Note: the PDK is modified. The flow below ran on ASAP7 with modified .lib files, in which the cells' delays, pin capacitances and power were randomly rescaled. The results are therefore not those of the original ASAP7. The other PDK files (.lef, .gds, wire RC) are unchanged.

File: config.mk
export PLATFORM = asap7
export DESIGN_NAME = fifo_umbral_flat
export DESIGN_NICKNAME = d
export VERILOG_FILES = /design/src/rtl/pcie_tl_pkg.sv /design/src/rtl/fifo_umbral_if.sv /design/src/rtl/fifo_mem.sv /design/src/rtl/fifo_umbral.sv /design/src/flat_wrapper.sv
export SDC_FILE = /design/constraint.sdc
export NUM_CORES = 1
export LEC_CHECK = 0
export BUFFER_PORTS_ARGS = -buffer_cell BUFx3_ASAP7_75t_R
export CAP_MARGIN = 10
export CORE_UTILIZATION = 35
export CORNER = TC
export CTS_CLUSTER_SIZE = 10
export DETAILED_ROUTE_END_ITERATION = 6
export GPL_TIMING_DRIVEN = 0
export HOLD_SLACK_MARGIN = 8.0
export PLACE_DENSITY = 0.59
export SKIP_LAST_GASP = 1
export SYNTH_ARGS = -nofsm -noshare
export SYNTH_HDL_FRONTEND = slang
export SYNTH_SLANG_ARGS = --single-unit
export TC_NLDM_LIB_FILES = /design/modified/asap7sc7p5t_AO_RVT_TT_nldm_211120.lib /design/modified/asap7sc7p5t_INVBUF_RVT_TT_nldm_220122.lib /design/modified/asap7sc7p5t_OA_RVT_TT_nldm_211120.lib /design/modified/asap7sc7p5t_SIMPLE_RVT_TT_nldm_211120.lib /design/modified/asap7sc7p5t_SEQ_RVT_TT_nldm_220123.lib
File: constraint.sdc
# times in ps, capacitances in fF
create_clock -name clk -period 160 [get_ports clk]
set_input_delay 24 -clock clk [delete_from_list [all_inputs] [get_ports clk]]
set_output_delay 24 -clock clk [all_outputs]
set_load 2 [all_outputs]
File: src/rtl/pcie_tl_pkg.sv
// Shared transmission-layer definitions: default FIFO widths and the
// one-hot control FSM state encodings used by both FIFOs and the FSM.
package pcie_tl_pkg;
    localparam int DATA_W = 6;
    localparam int ADDR_W = 2;
    localparam int U_W    = 4;

    typedef enum logic [4:0] {
        RESET  = 5'b00001,
        INIT   = 5'b00010,
        IDLE   = 5'b00100,
        ACTIVE = 5'b01000,
        ERROR  = 5'b10000
    } tl_state_t;
endpackage

File: src/rtl/fifo_umbral_if.sv
// Handshake/status bundle between a FIFO user (master) and fifo_umbral (slave).
import pcie_tl_pkg::*;

interface fifo_umbral_if #(
    parameter int DATA_W = pcie_tl_pkg::DATA_W,
    parameter int ADDR_W = pcie_tl_pkg::ADDR_W,
    parameter int U_W    = pcie_tl_pkg::U_W
) ();
    logic              push;
    logic              pop;
    logic [DATA_W-1:0] data_in;
    logic [U_W-1:0]    umbral_alto;
    logic [U_W-1:0]    umbral_bajo;
    logic [DATA_W-1:0] data_out;
    logic              valid_out;
    logic [ADDR_W:0]   count;
    logic              full;
    logic              empty;
    logic              almost_full;
    logic              almost_empty;
    logic              error;

    modport master (
        output push, pop, data_in, umbral_alto, umbral_bajo,
        input  data_out, valid_out, count, full, empty,
               almost_full, almost_empty, error
    );

    modport slave (
        input  push, pop, data_in, umbral_alto, umbral_bajo,
        output data_out, valid_out, count, full, empty,
               almost_full, almost_empty, error
    );
endinterface

File: src/rtl/fifo_mem.sv
// Simple dual-port register array with synchronous write and registered read.
// Only the read register is reset so data_out comes up as zero.
import pcie_tl_pkg::*;

module fifo_mem #(
    parameter int DATA_W = pcie_tl_pkg::DATA_W,
    parameter int ADDR_W = pcie_tl_pkg::ADDR_W
) (
    input  logic              clk,
    input  logic              reset,
    input  logic              wr_en,
    input  logic [ADDR_W-1:0] wr_addr,
    input  logic [DATA_W-1:0] wr_data,
    input  logic              rd_en,
    input  logic [ADDR_W-1:0] rd_addr,
    output logic [DATA_W-1:0] rd_data
);
    logic [DATA_W-1:0] mem [2**ADDR_W];

    always_ff @(posedge clk) begin
        if (wr_en) begin
            mem[wr_addr] <= wr_data;
        end
    end

    // Read-before-write: a same-edge write to rd_addr returns the old word.
    always_ff @(posedge clk) begin
        if (!reset) begin
            rd_data <= '0;
        end else if (rd_en) begin
            rd_data <= mem[rd_addr];
        end
    end
endmodule

File: src/rtl/fifo_umbral.sv
// Single-clock FIFO with programmable almost-full/almost-empty thresholds and
// overflow/underflow error; define FIFO_STICKY_ERROR_EN for a latching error.
import pcie_tl_pkg::*;

module fifo_umbral #(
    parameter int DATA_W = pcie_tl_pkg::DATA_W,
    parameter int ADDR_W = pcie_tl_pkg::ADDR_W,
    parameter int U_W    = pcie_tl_pkg::U_W
) (
    input  logic          clk,
    input  logic          reset,
    fifo_umbral_if.slave  bus
);
    localparam logic [ADDR_W:0] DEPTH = (ADDR_W+1)'(2**ADDR_W);

    logic [ADDR_W-1:0] wr_ptr;
    logic [ADDR_W-1:0] rd_ptr;
    logic [ADDR_W:0]   count_q;
    logic              valid_q;
    logic              error_q;
    logic              full;
    logic              empty;
    logic              push_ok;
    logic              pop_ok;
    logic              offence;

    assign full    = (count_q == DEPTH);
    assign empty   = (count_q == '0);
    // A full FIFO still takes a push when a pop frees a slot on the same edge.
    assign push_ok = bus.push && (!full || bus.pop);
    assign pop_ok  = bus.pop && !empty;
    assign offence = (bus.push && full && !bus.pop) || (bus.pop && empty);

    always_ff @(posedge clk) begin
        if (!reset) begin
            wr_ptr  <= '0;
            rd_ptr  <= '0;
            count_q <= '0;
            valid_q <= 1'b0;
            error_q <= 1'b0;
        end else begin
            if (push_ok) begin
                wr_ptr <= wr_ptr + 1'b1;
            end
            if (pop_ok) begin
                rd_ptr <= rd_ptr + 1'b1;
            end
            case ({push_ok, pop_ok})
                2'b10:   count_q <= count_q + 1'b1;
                2'b01:   count_q <= count_q - 1'b1;
                default: count_q <= count_q;
            endcase
            valid_q <= pop_ok;
`ifdef FIFO_STICKY_ERROR_EN
            error_q <= error_q | offence;
`else
            error_q <= offence;
`endif
        end
    end

    fifo_mem #(
        .DATA_W (DATA_W),
        .ADDR_W (ADDR_W)
    ) u_mem (
        .clk     (clk),
        .reset   (reset),
        .wr_en   (push_ok && reset),
        .wr_addr (wr_ptr),
        .wr_data (bus.data_in),
        .rd_en   (pop_ok),
        .rd_addr (rd_ptr),
        .rd_data (bus.data_out)
    );

    assign bus.valid_out    = valid_q;
    assign bus.count        = count_q;
    assign bus.full         = full;
    assign bus.empty        = empty;
    assign bus.almost_full  = (U_W'(count_q) >= bus.umbral_alto);
    assign bus.almost_empty = (U_W'(count_q) <= bus.umbral_bajo);
    assign bus.error        = error_q;
endmodule
File: src/flat_wrapper.sv
// flat-port wrapper written by rule: the top's interface ports become plain ports
module fifo_umbral_flat 
#(
    parameter int DATA_W = pcie_tl_pkg::DATA_W,
    parameter int ADDR_W = pcie_tl_pkg::ADDR_W,
    parameter int U_W    = pcie_tl_pkg::U_W
)
  (clk, reset, bus_push, bus_pop, bus_data_in, bus_umbral_alto, bus_umbral_bajo, bus_data_out, bus_valid_out, bus_count, bus_full, bus_empty, bus_almost_full, bus_almost_empty, bus_error);
  fifo_umbral_if #(.DATA_W(DATA_W), .ADDR_W(ADDR_W), .U_W(U_W)) bus_i ();
  input  logic clk;
  input  logic reset;
  input wire logic [$bits(bus_i.push)-1:0] bus_push;
  input wire logic [$bits(bus_i.pop)-1:0] bus_pop;
  input wire logic [$bits(bus_i.data_in)-1:0] bus_data_in;
  input wire logic [$bits(bus_i.umbral_alto)-1:0] bus_umbral_alto;
  input wire logic [$bits(bus_i.umbral_bajo)-1:0] bus_umbral_bajo;
  output wire logic [$bits(bus_i.data_out)-1:0] bus_data_out;
  output wire logic [$bits(bus_i.valid_out)-1:0] bus_valid_out;
  output wire logic [$bits(bus_i.count)-1:0] bus_count;
  output wire logic [$bits(bus_i.full)-1:0] bus_full;
  output wire logic [$bits(bus_i.empty)-1:0] bus_empty;
  output wire logic [$bits(bus_i.almost_full)-1:0] bus_almost_full;
  output wire logic [$bits(bus_i.almost_empty)-1:0] bus_almost_empty;
  output wire logic [$bits(bus_i.error)-1:0] bus_error;
  assign bus_i.push = bus_push;
  assign bus_i.pop = bus_pop;
  assign bus_i.data_in = bus_data_in;
  assign bus_i.umbral_alto = bus_umbral_alto;
  assign bus_i.umbral_bajo = bus_umbral_bajo;
  assign bus_data_out = bus_i.data_out;
  assign bus_valid_out = bus_i.valid_out;
  assign bus_count = bus_i.count;
  assign bus_full = bus_i.full;
  assign bus_empty = bus_i.empty;
  assign bus_almost_full = bus_i.almost_full;
  assign bus_almost_empty = bus_i.almost_empty;
  assign bus_error = bus_i.error;
  fifo_umbral #(.DATA_W(DATA_W), .ADDR_W(ADDR_W), .U_W(U_W)) u_core (.clk(clk), .reset(reset), .bus(bus_i));
endmodule
File: asap7_excerpts/config.mk
# Excerpt of asap7/config.mk
# The design's config.mk overrides what is set with ?=.
export DONT_USE_CELLS          = *x1p*_ASAP7* *xp*_ASAP7*
export DONT_USE_CELLS          += SDF* ICG*
export IO_PLACER_H             ?= M4
export IO_PLACER_V             ?= M5
export MIN_ROUTING_LAYER       ?= M2
export MIN_CLK_ROUTING_LAYER   ?= M4
export MAX_ROUTING_LAYER       ?= M7
File: asap7_excerpts/tech.lef
# Excerpt of asap7/lef/asap7_tech_1x_201209.lef
LAYER M2
  TYPE ROUTING ;
  DIRECTION HORIZONTAL ;
  WIDTH 0.018 ;
  PITCH 0.045 0.036 ;
END M2
LAYER M3
  TYPE ROUTING ;
  DIRECTION VERTICAL ;
  PITCH 0.036 ;
  WIDTH 0.018 ;
END M3
LAYER M4
  TYPE ROUTING ;
  DIRECTION HORIZONTAL ;
  PITCH 0.048 ;
  WIDTH 0.024 ;
END M4
LAYER M5
  TYPE ROUTING ;
  DIRECTION VERTICAL ;
  PITCH 0.048 ;
  WIDTH 0.024 ;
END M5
LAYER M6
  TYPE ROUTING ;
  DIRECTION HORIZONTAL ;
  PITCH 0.064 ;
  WIDTH 0.032 ;
END M6
LAYER M7
  TYPE ROUTING ;
  DIRECTION VERTICAL ;
  PITCH 0.064 ;
  WIDTH 0.032 ;
  TYPE ROUTING ;
  DIRECTION VERTICAL ;
END M7
# Excerpt of asap7/lef/asap7sc7p5t_28_R_1x_220121a.lef
SITE asap7sc7p5t
  CLASS CORE ;
  SIZE 0.054 BY 0.270 ;
END asap7sc7p5t
File: asap7_excerpts/setRC.tcl
# Excerpt of asap7/setRC.tcl
# Resistance in kohm and capacitance in fF, per um of wire. Final timing uses extracted values instead.
set_layer_rc -layer M2 -resistance 4.62311E-02 -capacitance 1.84542E-01
set_layer_rc -layer M3 -resistance 3.63251E-02 -capacitance 1.53955E-01
set_layer_rc -layer M4 -resistance 2.03083E-02 -capacitance 1.89434E-01
set_layer_rc -layer M5 -resistance 1.93005E-02 -capacitance 1.71593E-01
set_layer_rc -layer M6 -resistance 1.18619E-02 -capacitance 1.76146E-01
set_layer_rc -layer M7 -resistance 1.25311E-02 -capacitance 1.47030E-01
set_wire_rc -signal -resistance 3.23151E-02 -capacitance 1.73323E-01
set_wire_rc -clock -resistance 5.13971E-02 -capacitance 1.44549E-01
File: asap7_excerpts/modified/cells.lib
/* modified .lib: these are not the original PDK's values */
/* Excerpt of the modified library that the flow read. It holds, for a selection of cell families,
   the type with the most total area after synthesis of the first run. Some cells of the worst setup
   path after synthesis of the first run are included. Delay tables are given for some arcs of that
   path, cut to the rows and columns near its slews and loads. Of an arc's conditions, only those
   that set its delay on the path are kept. The other tables are samples, cut to their first index
   points. Units and nominal conditions, the same in each file, are given once. Everything else is
   left out. */
/* /design/modified/asap7sc7p5t_AO_RVT_TT_nldm_211120.lib (modified) */
library (asap7sc7p5t_AO_RVT_TT_nldm_211120) {
  delay_model : table_lookup;
  capacitive_load_unit (1,ff);
  leakage_power_unit : "1pW";
  time_unit : "1ps";
  voltage_unit : "1V";
  nom_voltage : 0.7;
  lu_table_template (delay_template_7x7_x1) {
    variable_1 : input_net_transition;
    variable_2 : total_output_net_capacitance;
  }
  cell (AO21x2_ASAP7_75t_R) {
    area : 0.10206;
    leakage_power () {
      value : 140.158;
    }
    pin (Y) {
      direction : output;
      function : "(A1 * A2) + (B)";
      timing () {
        related_pin : "B";
        timing_sense : positive_unate;
        timing_type : combinational;
        when : "(!A1 * A2)";
        cell_rise (delay_template_7x7_x1) {
          index_1 ("5, 10");
          index_2 ("1.44, 2.88");
          values ( \
            "9.69234, 11.7251", \
            "10.8174, 12.8599" \
          );
        }
      }
    }
    pin (A1) {
      direction : input;
      capacitance : 0.667607;
      rise_capacitance : 0.667607;
      fall_capacitance : 0.658519;
    }
    pin (A2) {
      direction : input;
      capacitance : 0.68616;
      rise_capacitance : 0.68616;
      fall_capacitance : 0.685678;
    }
    pin (B) {
      direction : input;
      capacitance : 0.686935;
      rise_capacitance : 0.678247;
      fall_capacitance : 0.686935;
    }
  }
}
/* /design/modified/asap7sc7p5t_INVBUF_RVT_TT_nldm_220122.lib (modified) */
library (asap7sc7p5t_INVBUF_RVT_TT_nldm_211120) {
  lu_table_template (delay_template_7x7_x1) {
    variable_1 : input_net_transition;
    variable_2 : total_output_net_capacitance;
  }
  cell (BUFx6f_ASAP7_75t_R) {
    area : 0.1458;
    leakage_power () {
      value : 474.756;
    }
    pin (Y) {
      direction : output;
      function : "A";
      timing () {
        related_pin : "A";
        timing_sense : positive_unate;
        timing_type : combinational;
        cell_fall (delay_template_7x7_x1) {
          index_1 ("10, 20");
          index_2 ("2.88, 5.76, 11.52");
          values ( \
            "17.8627, 20.1356, 23.9406", \
            "21.473, 23.7137, 27.5192" \
          );
        }
      }
    }
    pin (A) {
      direction : input;
      capacitance : 1.59982;
      rise_capacitance : 1.59825;
      fall_capacitance : 1.59982;
    }
  }
  cell (INVx1_ASAP7_75t_R) {
    area : 0.04374;
    leakage_power () {
      value : 50.1356;
    }
    pin (Y) {
      direction : output;
      function : "!A";
      timing () {
        related_pin : "A";
        timing_sense : negative_unate;
        timing_type : combinational;
        cell_rise (delay_template_7x7_x1) {
          index_1 ("5, 10");
          index_2 ("0.72, 1.44");
          values ( \
            "5.38758, 7.67618", \
            "6.7855, 9.0604" \
          );
        }
      }
    }
    pin (A) {
      direction : input;
      capacitance : 0.576533;
      rise_capacitance : 0.576533;
      fall_capacitance : 0.576272;
    }
  }
}
/* /design/modified/asap7sc7p5t_OA_RVT_TT_nldm_211120.lib (modified) */
library (asap7sc7p5t_OA_RVT_TT_nldm_211120) {
  lu_table_template (delay_template_7x7_x1) {
    variable_1 : input_net_transition;
    variable_2 : total_output_net_capacitance;
  }
  power_lut_template (power_template_7x7_x1) {
    variable_1 : input_transition_time;
    variable_2 : total_output_net_capacitance;
  }
  cell (OA211x2_ASAP7_75t_R) {
    area : 0.11664;
    leakage_power () {
      value : 179.044;
    }
    pin (Y) {
      direction : output;
      function : "(A1 * B * C) + (A2 * B * C)";
      timing () {
        related_pin : "A1";
        timing_sense : positive_unate;
        timing_type : combinational;
        cell_rise (delay_template_7x7_x1) {
          index_1 ("20, 40, 80");
          index_2 ("2.88, 5.76, 11.52");
          values ( \
            "18.0153, 21.5997, 27.9664", \
            "21.0074, 24.5988, 30.9716", \
            "25.4079, 29.0243, 35.509" \
          );
        }
      }
      internal_power () {
        related_pin : "C";
        when : "(!A1 * A2 * B)";
        rise_power (power_template_7x7_x1) {
          index_1 ("5, 10, 20");
          index_2 ("1.44, 2.88");
          values ( \
            "0.153259, 0.158293", \
            "0.151654, 0.156801", \
            "0.15051, 0.155263" \
          );
        }
      }
    }
    pin (A1) {
      direction : input;
      capacitance : 0.561306;
      rise_capacitance : 0.555591;
      fall_capacitance : 0.561306;
    }
    pin (A2) {
      direction : input;
      capacitance : 0.594444;
      rise_capacitance : 0.594149;
      fall_capacitance : 0.594444;
    }
    pin (B) {
      direction : input;
      capacitance : 0.452884;
      rise_capacitance : 0.452884;
      fall_capacitance : 0.445681;
    }
    pin (C) {
      direction : input;
      capacitance : 0.465122;
      rise_capacitance : 0.465122;
      fall_capacitance : 0.455234;
    }
  }
}
/* /design/modified/asap7sc7p5t_SIMPLE_RVT_TT_nldm_211120.lib (modified) */
library (asap7sc7p5t_SIMPLE_RVT_TT_nldm_211120) {
  lu_table_template (delay_template_7x7_x1) {
    variable_1 : input_net_transition;
    variable_2 : total_output_net_capacitance;
  }
  power_lut_template (power_template_7x7_x1) {
    variable_1 : input_transition_time;
    variable_2 : total_output_net_capacitance;
  }
  cell (AND3x1_ASAP7_75t_R) {
    area : 0.08748;
    leakage_power () {
      value : 80.608;
    }
    pin (Y) {
      direction : output;
      function : "(A * B * C)";
      timing () {
        related_pin : "C";
        timing_sense : positive_unate;
        timing_type : combinational;
        cell_rise (delay_template_7x7_x1) {
          index_1 ("5, 10, 20");
          index_2 ("0.72, 1.44");
          values ( \
            "13.7479, 15.9597", \
            "14.3278, 16.5358", \
            "15.3611, 17.5633" \
          );
        }
      }
    }
    pin (A) {
      direction : input;
      capacitance : 0.613345;
      rise_capacitance : 0.612666;
      fall_capacitance : 0.613345;
    }
    pin (B) {
      direction : input;
      capacitance : 0.575136;
      rise_capacitance : 0.575136;
      fall_capacitance : 0.562745;
    }
    pin (C) {
      direction : input;
      capacitance : 0.574382;
      rise_capacitance : 0.574382;
      fall_capacitance : 0.560848;
    }
  }
  cell (MAJx2_ASAP7_75t_R) {
    area : 0.13122;
    leakage_power () {
      value : 196.641;
    }
    pin (Y) {
      direction : output;
      function : "(A * B) + (A * C) + (B * C)";
      timing () {
        related_pin : "A";
        timing_sense : positive_unate;
        timing_type : combinational;
        cell_rise (delay_template_7x7_x1) {
          index_1 ("5, 10");
          index_2 ("1.44, 2.88, 5.76");
          values ( \
            "20.062, 23.6219, 29.6664", \
            "21.4276, 24.9805, 31.0247" \
          );
        }
      }
    }
    pin (A) {
      direction : input;
      capacitance : 0.78288;
      rise_capacitance : 0.782403;
      fall_capacitance : 0.78288;
    }
    pin (B) {
      direction : input;
      capacitance : 1.4773;
      rise_capacitance : 1.46559;
      fall_capacitance : 1.4773;
    }
    pin (C) {
      direction : input;
      capacitance : 1.2563;
      rise_capacitance : 1.2563;
      fall_capacitance : 1.25521;
    }
  }
  cell (NAND2x1_ASAP7_75t_R) {
    area : 0.08748;
    leakage_power () {
      value : 104.008;
    }
    pin (Y) {
      direction : output;
      function : "(!A) + (!B)";
      timing () {
        related_pin : "B";
        timing_sense : negative_unate;
        timing_type : combinational;
        cell_rise (delay_template_7x7_x1) {
          index_1 ("10, 20, 40");
          index_2 ("2.88, 5.76, 11.52");
          values ( \
            "11.6158, 18.6612, 32.5689", \
            "13.8174, 20.8317, 34.8229", \
            "18.2306, 25.5079, 39.4071" \
          );
        }
      }
      internal_power () {
        related_pin : "B";
        rise_power (power_template_7x7_x1) {
          index_1 ("5, 10");
          index_2 ("0.72, 1.44, 2.88");
          values ( \
            "0.232674, 0.24193, 0.249426", \
            "0.22352, 0.230772, 0.23916" \
          );
        }
      }
    }
    pin (A) {
      direction : input;
      capacitance : 1.21793;
      rise_capacitance : 1.21793;
      fall_capacitance : 1.17338;
    }
    pin (B) {
      direction : input;
      capacitance : 1.21811;
      rise_capacitance : 1.21628;
      fall_capacitance : 1.21811;
    }
  }
  cell (NOR2x1_ASAP7_75t_R) {
    area : 0.08748;
    leakage_power () {
      value : 58.2646;
    }
    pin (Y) {
      direction : output;
      function : "(!A * !B)";
      timing () {
        related_pin : "A";
        timing_sense : negative_unate;
        timing_type : combinational;
        cell_rise (delay_template_7x7_x1) {
          index_1 ("5, 10, 20");
          index_2 ("0.72, 1.44");
          values ( \
            "7.69181, 10.017", \
            "8.93795, 11.2815", \
            "10.9165, 13.5242" \
          );
        }
      }
    }
    pin (A) {
      direction : input;
      capacitance : 1.3218;
      rise_capacitance : 1.27214;
      fall_capacitance : 1.3218;
    }
    pin (B) {
      direction : input;
      capacitance : 1.34268;
      rise_capacitance : 1.34268;
      fall_capacitance : 1.33942;
    }
  }
  cell (OR3x1_ASAP7_75t_R) {
    area : 0.08748;
    leakage_power () {
      value : 110.641;
    }
    pin (Y) {
      direction : output;
      function : "(A) + (B) + (C)";
      timing () {
        related_pin : "A";
        timing_sense : positive_unate;
        timing_type : combinational;
        cell_rise (delay_template_7x7_x1) {
          index_1 ("5, 10, 20");
          index_2 ("0.72, 1.44, 2.88");
          values ( \
            "7.84977, 9.65535, 13.0866", \
            "8.83844, 10.6406, 14.0773", \
            "10.5347, 12.3412, 15.7817" \
          );
        }
      }
    }
    pin (A) {
      direction : input;
      capacitance : 0.627;
      rise_capacitance : 0.627;
      fall_capacitance : 0.624777;
    }
    pin (B) {
      direction : input;
      capacitance : 0.586246;
      rise_capacitance : 0.574248;
      fall_capacitance : 0.586246;
    }
    pin (C) {
      direction : input;
      capacitance : 0.586549;
      rise_capacitance : 0.573431;
      fall_capacitance : 0.586549;
    }
  }
  cell (XNOR2x2_ASAP7_75t_R) {
    area : 0.16038;
    leakage_power () {
      value : 288.575;
    }
    pin (Y) {
      direction : output;
      function : "(A * B) + (!A * !B)";
      timing () {
        related_pin : "A";
        timing_sense : positive_unate;
        timing_type : combinational;
        when : "B";
        cell_rise (delay_template_7x7_x1) {
          index_1 ("5, 10, 20");
          index_2 ("1.44, 2.88");
          values ( \
            "12.0658, 14.1021", \
            "12.702, 14.738", \
            "13.9407, 15.97" \
          );
        }
      }
    }
    pin (A) {
      direction : input;
      capacitance : 1.20609;
      rise_capacitance : 1.20081;
      fall_capacitance : 1.20609;
    }
    pin (B) {
      direction : input;
      capacitance : 1.16603;
      rise_capacitance : 1.16603;
      fall_capacitance : 1.03635;
    }
  }
}
/* /design/modified/asap7sc7p5t_SEQ_RVT_TT_nldm_220123.lib (modified) */
library (asap7sc7p5t_SEQ_RVT_TT_nldm_220123) {
  lu_table_template (delay_template_7x7) {
    variable_1 : input_net_transition;
    variable_2 : total_output_net_capacitance;
  }
  power_lut_template (passive_power_template_7x1) {
    variable_1 : input_transition_time;
  }
  cell (DFFHQNx1_ASAP7_75t_R) {
    area : 0.2916;
    leakage_power () {
      value : 206.763;
    }
    pin (QN) {
      direction : output;
      function : "IQN";
      timing () {
        related_pin : "CLK";
        timing_sense : non_unate;
        timing_type : rising_edge;
        cell_fall (delay_template_7x7) {
          index_1 ("5, 10, 20");
          index_2 ("0.72, 1.44, 2.88");
          values ( \
            "27.6919, 30.8838, 35.9564", \
            "28.7525, 31.9436, 37.0167", \
            "30.7481, 33.94, 39.0121" \
          );
        }
      }
    }
    pin (CLK) {
      direction : input;
      capacitance : 0.598167;
      rise_capacitance : 0.597828;
      fall_capacitance : 0.598167;
      internal_power () {
        when : "(!D * !QN)";
        fall_power (passive_power_template_7x1) {
          index_1 ("5, 10");
          values ( \
            "0.453331, 0.45062" \
          );
        }
      }
    }
    pin (D) {
      direction : input;
      capacitance : 0.704116;
      rise_capacitance : 0.704116;
      fall_capacitance : 0.70019;
    }
    ff (IQN,IQNN) {
      clocked_on : "CLK";
      next_state : "!D";
    }
  }
}
The following results are with the modified .lib, not the original.
---- Yosys cells after proc, flatten, opt, wreduce, memory -nomap -nowiden ----
Memories as Yosys holds them, arrays and structs flattened. A register that Yosys moved wholly into a read port is not among the register bits.
Index checks and enable logic that the tools add are counted.
word-level totals
  register bits ........................... 9
  memory bits (writable) .................. 24
  output and inout bits ................... 15
  word-level logic and storage cells ...... 32
  memories ................................ 1
memory list
  name              words  width  read ports  clocked after memory_dff  wr ports  RTL line        RTL
  u_core.u_mem.mem  4      6      1           1                         1         fifo_mem.sv:18  logic [DATA_W-1:0] mem [2**ADDR_W];
cells by class
  add/subtract/negate cells ............... 4
  $lt $le $gt $ge ......................... 2
  equality and inequality tests ........... 3
  mux-type cells .......................... 3
  reduce and logical (&&, ||, !) cells .... 14
operators with widths
  kind                   number
  $logic_and A1 B1 Y1    6
  $pmux W3 S2            1
  $add A2 B1 Y2 const B  2
  $ge A3 B4 Y1           1
  $le A3 B4 Y1           1
  $logic_not A1 Y1       4
  $add A3 B1 Y3 const B  1
  $eq A3 B3 Y1 const B   1
  $logic_not A3 Y1       1
  $sub A3 B1 Y3 const B  1
  $eq A2 B1 Y1 const B   1
  $eq A2 B2 Y1 const B   1
  $logic_or A1 B1 Y1     2
  $mux W1                2
  $reduce_bool A2 Y1     1

---- Longest topological paths before layout ----
Gate-level depths: netlist of the first run.
  depth in word-level cells ............... 7
  mapped depth ............................ 7
  gate-level depth less buffers ........... 4

---- By module ----
Synthesis of the first run repeated with hierarchy kept, for this count alone.
unflattened totals
  cells, all modules ...................... 232
  area total of the unflattened synthesis .. 29.291 um2
by module, submodules not included
  module       instances  cells each  area each (um2)  sequential area each (um2)
  fifo_mem     1          159         20.499           8.748
  fifo_umbral  1          73          8.792            2.624

---- Least setup slack after synthesis of the first run ----
OpenSTA, ideal clock, no wires.
  kind .................................... reg2reg
  start point ............................. reg u_core.count_q[1], in the netlist u_core.bus.count[1]
  end point ............................... mem u_core.u_mem.mem[1][1]
  data arrival time ....................... 148.3 ps
  slack ................................... 4.1 ps
  stages on the path, launching flop included .. 8
  path buffers ............................ 3
  period minus slack after synthesis ...... 155.9 ps
  path through ............................ DFFHQNx1 -> BUFx6f -> NAND2x1 -> OA211x2 -> BUFx12f -> BUFx12f -> AND3x1 -> AO21x2
between the ends
  cells in the longest elaborated chain, start to end .. 7
ends and longest elaborated chain
  element                        RTL line           RTL
  start: declaration             fifo_umbral.sv:18  logic [ADDR_W:0] count_q;
  start signal: assignment       fifo_umbral.sv:49  2'b10: count_q <= count_q + 1'b1;
  start signal: assignment       fifo_umbral.sv:50  2'b01: count_q <= count_q - 1'b1;
  start signal: assignment       fifo_umbral.sv:51  default: count_q <= count_q;
  $eq A3 B3 Y1                   fifo_umbral.sv:27  assign full = (count_q == DEPTH);
  $logic_not A1 Y1               fifo_umbral.sv:30  assign push_ok = bus.push && (!full || bus.pop);
  $logic_or A1 B1 Y1             fifo_umbral.sv:30
  $logic_and A1 B1 Y1            fifo_umbral.sv:30
  $logic_and A1 B1 Y1            fifo_umbral.sv:68  .wr_en (push_ok && reset),
  $mux W1                        fifo_mem.sv:21     if (wr_en) begin
  $mux W1 (implied by the code)  fifo_mem.sv:22     mem[wr_addr] <= wr_data;
  end: declaration               fifo_mem.sv:18
Every way passes these cells.

---- Worst setup path after layout of the first run ----
  start point ............................. reg u_core.count_q[0], in the netlist u_core.bus.count[0]
  end point ............................... out bus_almost_empty
between the ends
  cells in the longest elaborated chain, start to end .. 1
ends and longest elaborated chain
  element           RTL line            RTL
  $le A3 B4 Y1      fifo_umbral.sv:81   assign bus.almost_empty = (U_W'(count_q) <= bus.umbral_bajo);
  end: declaration  flat_wrapper.sv:23  output wire logic [$bits(bus_i.almost_empty)-1:0] bus_almost_empty;
Every way passes these cells.

---- Cells and area after synthesis of the first run, for the excerpt's cell types ----
cells by type
  library cell      number  total area (um2)
  DFFHQNx1          39      11.372
  OA211x2           22      2.566
  NAND2x1           25      2.187
  AND3x1            19      1.662
  INVx1             34      1.487
  AO21x2            10      1.021
  OR3x1             11      0.962
  BUFx6f            4       0.583
  MAJx2             4       0.525
  XNOR2x2           2       0.321
  NOR2x1            3       0.262
  other types (16)  53      5.438
  all cells         226     28.387

---- Worst setup path after synthesis of the first run, arc by arc ----
OpenSTA, ideal clock, no wires.
launch
  kind .................................... reg2reg
  launch clock arrival .................... 0.0 ps
arc by arc
  library cell  arc      edges       input slew (ps)  fanout  load capacitance (fF)  arc delay (ps)  arrival at the output (ps)
  DFFHQNx1      CLK->QN  rise->fall  0.0              1       1.60                   30.4            30.4
  BUFx6f        A->Y     fall->fall  15.9             9       7.04                   23.1            53.5
  NAND2x1       B->Y     fall->rise  12.9             5       4.36                   15.9            69.4
  OA211x2       A1->Y    rise->rise  28.6             1       3.12                   19.6            89.0
  BUFx12f       A->Y     rise->rise  11.3             6       7.87                   18.5            107.5
  BUFx12f       A->Y     rise->rise  11.2             10      5.75                   17.5            125.0
  AND3x1        C->Y     rise->rise  9.5              1       0.68                   14.1            139.1
  AO21x2        B->Y     rise->rise  7.4              1       0.70                   9.2             148.3
end of the path
  data arrival time ....................... 148.3 ps
  data required time ...................... 152.4 ps
  slack ................................... 4.1 ps

The following results are with the modified .lib, not the original.
==> key figures, run 1 <==
Global routing
  – Grt M2 use: 13.3%
  – GR Util M3: 9.47%
  – GR Util M4: ~1.4%
  – GR peak layer: M2
  – Largest net degree at the start of global routing: 12
  – Vias in the first global route: about 1900
  – GRT Util Overall: about 5.4%
  – Grt total ovfl: 0
  – Global-route wire length before repair: between 800 and 900 um

Critical path
  – Required @ worst endpoint: about 140 ps
  – Worst path arrival time: 200 ps
  – Startpoint Class: flip-flop
  – Crit. End Element: output pin
  – Highest-delay cell along the critical path: DFFHQNx2
  – Slowest stage delay, CP: about 45 ps
  – Crit-path cells: OR2x2 > MAJx2 > MAJx2 > OR2x2 > BUFx6f
  – Critical Path Fanout Max: 4
  – Kind of critical path: reg -> out

Route
  – Initial DRC Count: between 40 and 50
  – Vias per cell: roughly 5.8
  – Per-cell routed wire length: between 1 and 1.5 um
  – Routed WL: between 500 and 600 um
  – DRC errors left: 0
  – Drt first pass iters: 2
  – Routed via count: between 2000 and 2500
  – Post-DRT Antenna Nets: 0

Timing
  – Final WS setup: -63.6 ps
  – Final setup viols: 34
  – RSZ-0062 raised after global routing: true
  – Clock skew: roughly 5.5 ps
  – F_max: ~4500 MHz
  – Hold slack: between 10 and 15 ps
  – Relative slew slack: between 70% and 80%
  – Tcrit/Tclk final: 140%
  – Minimum clock period: 224 ps
  – Tightest Pin Transition: between 60 and 70 ps
  – Final Hold Fails: 0
  – Fin. max-slew vios: 0

Logic synthesis
  – Simple-gate area share of the yosys netlist: about a quarter
  – XOR/XNOR share of the synthesized area: under 10%
  – Syn Nets: approximately 240
  – Complex-gate fraction of the synthesized area: just over 20%
  – Post-synthesis sequential area ratio: 40.1%
  – Asr flop ratio synth: 0%
  – Top_reg_cell synth: DFFHQNx1
  – Synthesis warning total: 1
  – Post-Syn Area per Cell: ~0.13 um^2
  – Netlist cell types: 27
  – Cell Area, Synth: 28.4 um^2
  – Synth Register Bits: 39
  – Largest family of logic cells by synthesized area: simple AND/OR/NAND/NOR gates
  – Fraction of the mapped netlist area in adder cells: between 1.5 and 2%
  – Post-synthesis cell count: around 230

Min path
  – Min-Delay Path Class: in -> reg

Floorplan
  – Die H: roughly 11 um
  – Cell Rows: 33
  – Starting Density: roughly 36%
  – Die X: around 11 um
  – Core area: roughly 80 um^2
  – Die Footprint: around 120 um^2
  – I/O Pins: 33

Clock tree
  – Clock Latency Late Sink: between 50 and 60 ps
  – Clock Tree Buf Depth: 2
  – Clk sink count: 39
  – CTS tree: built
  – Root Buffer Master: BUFx2
  – H-tree depth: 2
  – Clock transition at path regs: around 43 ps
  – TritonCTS Buffers: 5

Pwr
  – Peak VDD IR: ~4.6 mV
  – Leakage: ~35 nW
  – Pwr dens: about 18000 mW/mm^2
  – Total power: 0.000644 W

Layout
  – Most common cell after layout, fill and taps aside: BUFx3
  – Ant. Diodes: 0
  – Most frequent cells in the layout: BUFx3, DFFHQNx1, INVx1
  – Final nets: about 300
  – Filler instances: approximately 430
  – Area of the multi-input gates: roughly 14 um^2
  – Reg area: roughly 11 um^2
  – Area Growth Syn to Fin: 23.9%
  – Layout cell share with drive strength beyond 1: approximately 50%

Job
  – Maxcap violations: 0

Placed design
  – Hpwl dp: roughly 380 um
  – GPL Wtd Cong: ~0.53
  – Number of port buffers: 32

Run status
  – Status: complete, but fails checks
  – Failing checks: setup timing
==> sequential cells by signal, summed over array words and instances (netlist names) <==
register / count
u_core.bus.error: 1
u_core.u_mem.rd_data: 6
u_core.rd_ptr: 2
u_core.wr_ptr: 2
u_core.u_mem.mem: 24
u_core.bus.count: 3
u_core.bus.valid_out: 1
==> metal layers <==
layer  share of wire, %  wire length, um  up-vias
M7                    0                0        -
M6                    0                0        0
M5                  4.5               23        0
M4                  6.4               33       23
M3                   44              224       99
M2                   45              230     1033
M1                    -                -      861
==> final timing paths <==
path	endpoint	from	depth (start not counted)	slack [ps]
worst max-delay path	bus_almost_empty	u_core.bus.count[0]	5	-64
worst min register to register	u_core.u_mem.mem[0][0]	u_core.u_mem.mem[0][0]	2	37
worst min-delay path	u_core.u_mem.rd_data[3]	reset	3	11
worst max register to register	u_core.u_mem.mem[3][0]	u_core.bus.count[1]	7	-19
==> power by group <==
part	internal (W)	leakage [nW]	total (W)	switching [W]
Sequential	0.000293	8.01	0.000322	0.0000292
Combinational	0.0000957	26.5	0.000186	0.0000905
Clock	0.0000266	0.521	0.000136	0.000109
Total	0.000415	35.0	0.000644	0.000229
==> cell usage after synthesis, drive strengths merged (4+ instances only) <==
cell type / count / area (um^2)
DFFHQN: 39 / 11.4
INV: 35 / 1.55
NAND2: 25 / 2.19
OA211: 22 / 2.57
AO21: 21 / 1.98
AND3: 20 / 1.76
BUF: 14 / 1.78
OR3: 11 / 0.962
OA21: 10 / 1.02
AND2: 9 / 0.787
MAJ: 4 / 0.525
OR2: 4 / 0.437
==> critical path: cells and delay by family, from the launching register on <==
kind | cells | cell delay, ps
adders and majority gates | 2 | 50
buffers and inverters | 1 | 16
DFF | 1 | 45
and+or+nand+nor | 2 | 30
==> through the flow <==
step           worst slack, ps  cells  util, %  instance area, um^2  setup TNS, ps
6_report                 -63.6    350     44.0                 35.2           -601
5_1_grt                  -70.7    350     44.0                 35.2           -781
4_1_cts                  -65.2    351     44.2                 35.3           -576
3_5_place_dp             -6.85    324     41.5                 33.1          -97.8
3_3_place_gp             -5.54    324     41.5                 33.1          -91.5
2_1_floorplan             4.12    226        -                 28.4              0
==> area by class of cell <==
type | count | area share (%)
plain buffers | 12 | 4.39
clock buffers | 5 | 1.04
flip-flops and latches | 39 | 32.4
inverters | 35 | 4.52
multi-input cells | 138 | 39.2
repair buffers | 52 | 12.5
clock inverters | 3 | 0.456
well taps | 66 | 5.47
==> cell families after synthesis <==
family                   Yosys count
flip-flops                        39
AO/OA/AOI/OAI                     55
XOR/XNOR                           4
adder cells (fa/ha/maj)            4
buffers and inverters             49
AND/OR/NAND/NOR                   75
==> what timing repair did <==
item / CTS / global route
setup buffers: 5 / 0
hold endpoints to repair: 31 / 0
hold buffers: 15 / 0
endpoints found under the setup margin: 31 / 39
resized for setup: 8 / 0
No activity file was read; power rests on OpenSTA's default activity.
==> inputs of run 2 (changes only) <==
--- a/config.mk
+++ b/config.mk
@@ -5,16 +5,17 @@
 export SDC_FILE = /design/constraint.sdc
 export NUM_CORES = 1
 export LEC_CHECK = 0
-export BUFFER_PORTS_ARGS = -buffer_cell BUFx3_ASAP7_75t_R
 export CAP_MARGIN = 10
 export CORE_UTILIZATION = 35
 export CORNER = TC
 export CTS_CLUSTER_SIZE = 10
 export DETAILED_ROUTE_END_ITERATION = 6
+export DONT_BUFFER_PORTS = 1
 export GPL_TIMING_DRIVEN = 0
 export HOLD_SLACK_MARGIN = 8.0
-export PLACE_DENSITY = 0.59
+export PLACE_DENSITY = 0.55
 export SKIP_LAST_GASP = 1
+export SLEW_MARGIN = 20
 export SYNTH_ARGS = -nofsm -noshare
 export SYNTH_HDL_FRONTEND = slang
 export SYNTH_SLANG_ARGS = --single-unit
The following results are with the modified .lib, not the original.
==> run 2 against run 1 <==
Effect of this change: the run still ends with setup timing unresolved; sequential share of layout area is 1.7 points higher; largest power group unchanged; sequential power is essentially flat; clock skew up 1.1 ps; cell count down 5.7%; via count fell by 3.8%; total power up 4.3%; global-route usage barely moved; critical path depth shrank 1; clock power rose by 29%; combinational power is 6% lower.
==> key figures, run 2 (synthesis gave the netlist of run 1 again) <==
Timing
  – Final setup viols: 34
  – Final WS setup: -46.2 ps
  – F_max: about 4900 MHz
  – Minimum clock period: 206 ps
  – Tightest Pin Transition: 45.7 ps
  – Hold slack: between 10 and 15 ps
  – Tcrit/Tclk final: 129%
  – RSZ-0062 raised after global routing: true
  – Relative slew slack: a little under nine tenths
  – Final Hold Fails: 0
  – Fin. max-slew vios: 0
  – Post-Route Setup TNS: -608 ps
  – Clock skew: roughly 6.7 ps

Floorplan
  – Die H: roughly 11 um
  – Starting Density: 35.5%
  – Cell Rows: 33
  – I/O Pins: 33
  – Core area: approximately 80 um^2
  – Die X: 11.0 um
  – Die Footprint: 121 um^2

Placed design
  – Hpwl dp: 388 um
  – GPL Wtd Cong: around 0.53
  – Number of port buffers: 0

Run status
  – Status: complete, but fails checks
  – Failing checks: setup timing

Pwr
  – Pwr dens: between 20000 and 25000 mW/mm^2
  – Clock power frac: between 20% and 30%
  – Sw frac: a little over a third
  – Comb pwr share: a little over a quarter
  – Internal power: approximately 0.00044 W
  – Peak VDD IR: 3.75 mV
  – Total power: 0.000672 W
  – Leakage: around 31 nW
  – Sequential power share: 47.9%
  – Psw: approximately 0.00024 W

Route
  – Drt first pass iters: 3
  – Initial DRC Count: about 50
  – Routed WL: 547 um
  – Routed via count: a little under 2000
  – Post-DRT Antenna Nets: 0
  – M2 wire length: approximately 250 um
  – Highest routed layer: M5
  – WL M3: ~240 um
  – M4 routed WL: between 30 and 40 um
  – Vias per cell: 5.88
  – DRC errors left: 0
  – Per-cell routed wire length: around 1.7 um

Layout
  – Area Growth Syn to Fin: 17.7%
  – Most frequent cells in the layout: DFFHQNx1, BUFx2, INVx1
  – Filler instances: between 400 and 500
  – Layout cell share with drive strength beyond 1: 46.2%
  – Layout Utilization: a little over two fifths
  – Top reg by flops: u_core.u_mem.mem
  – Most common cell after layout, fill and taps aside: DFFHQNx1
  – Max reg flops: 24
  – Ant. Diodes: 0
  – Final nets: 281

Critical path
  – Slowest stage delay, CP: approximately 43 ps
  – Highest-delay cell along the critical path: DFFHQNx2
  – Kind of critical path: reg -> out
  – Crit-path cells: OR2x2 > MAJx2 > MAJx2 > OR2x2
  – Top delay family on crit path: adder cells
  – Worst path arrival time: 182 ps
  – Crit. End Element: output pin
  – Critical Path Fanout Max: 3
  – Startpoint Class: flip-flop
  – Required @ worst endpoint: 136 ps
  – WP buf/inv: 0

Clock tree
  – CTS tree: built
  – Root Buffer Master: BUFx2
  – Clock Latency Late Sink: just over 60 ps
  – Clock transition at path regs: 46 ps
  – TritonCTS Buffers: 5
  – Clock Tree Buf Depth: 2
  – Clk sink count: 39
  – H-tree depth: 2

Min path
  – Min-Delay Path Class: in -> reg

Global routing
  – Grt total ovfl: 0
  – Vias in the first global route: approximately 1800
  – Global-route wire length before repair: between 800 and 900 um
  – GRT Util Overall: ~5.4%
  – Largest net degree at the start of global routing: 13

Job
  – Maxcap violations: 0
==> run 2: cell count changes in the layout (fill, tap and decap cells not counted), sizes merged <==
cell and change:
BUF -20, INV -1, OAI21 +1
==> run 2: path summary, 6_finish.rpt <==
kind                          start                       to  slack (ps)  cells past startpoint
max             u_core.bus.count[0]         bus_almost_empty         -46                      4
min reg2reg  u_core.u_mem.mem[0][1]   u_core.u_mem.mem[0][1]          37                      2
max reg2reg     u_core.bus.count[2]   u_core.u_mem.mem[2][5]         -22                      7
min                           reset  u_core.u_mem.rd_data[5]          14                      3
==> run 2: power by group through the flow <==
stage               Sequential, W  Combinational (W)  Clock, W
finish                   0.000322           0.000175  0.000175
global route             0.000325           0.000185  0.000185
CTS                      0.000322           0.000175  0.000178
detailed placement       0.000333           0.000159         0
global placement         0.000334           0.000158         0
floorplan                0.000331           0.000147         0
==> run 2: cell type report <==
class	count	area, um^2	share of cell area (%)
Sequential cell	39	11.4	34.1
Tap cell	66	1.92	5.76
Clock inverter	2	0.117	0.349
Clock buffer	6	0.685	2.05
Multi-Input combinational cell	139	13.9	41.7
Buffer	11	1.28	3.84
Inverter	35	1.60	4.80
Timing Repair Buffer	32	2.48	7.42
==> run 2: worst register-to-register path: cells and delay by family, from the launching register on <==
kind / cells / stage delay (ps)
AOI/OAI and AO/OA: 2 / 31
buffers and inverters: 3 / 68
DFF: 1 / 38
and+or+nand+nor: 2 / 36
==> run 2: layer usage <==
metal / vias up / global-route usage, %
M1: 823 / -
M2: 1023 / 12.8
M3: 73 / 9.67
M4: 20 / 1.78
M5: 0 / 1.99
M6: 0 / 0
M7: - / 0
==> run 2: what timing repair did <==
item / in CTS / in global routing
gates resized for setup: 5 / 3
cloned: 0 / 1
hold buffers: 25 / 1
endpoints found under the hold margin: 39 / 6
setup endpoints to repair: 30 / 39
setup buffers: 2 / 4
pin swaps: 1 / 3
==> run 2: metrics by stage <==
step,worst slack [ps],instance area (um^2),cells
after floorplan,4.12,28.4,226
after global placement,-4.20,30.3,292
after detailed placement,-3.80,30.3,292
after CTS,-47.6,33.1,326
after global routing,-52.6,33.4,330
final,-46.2,33.4,330
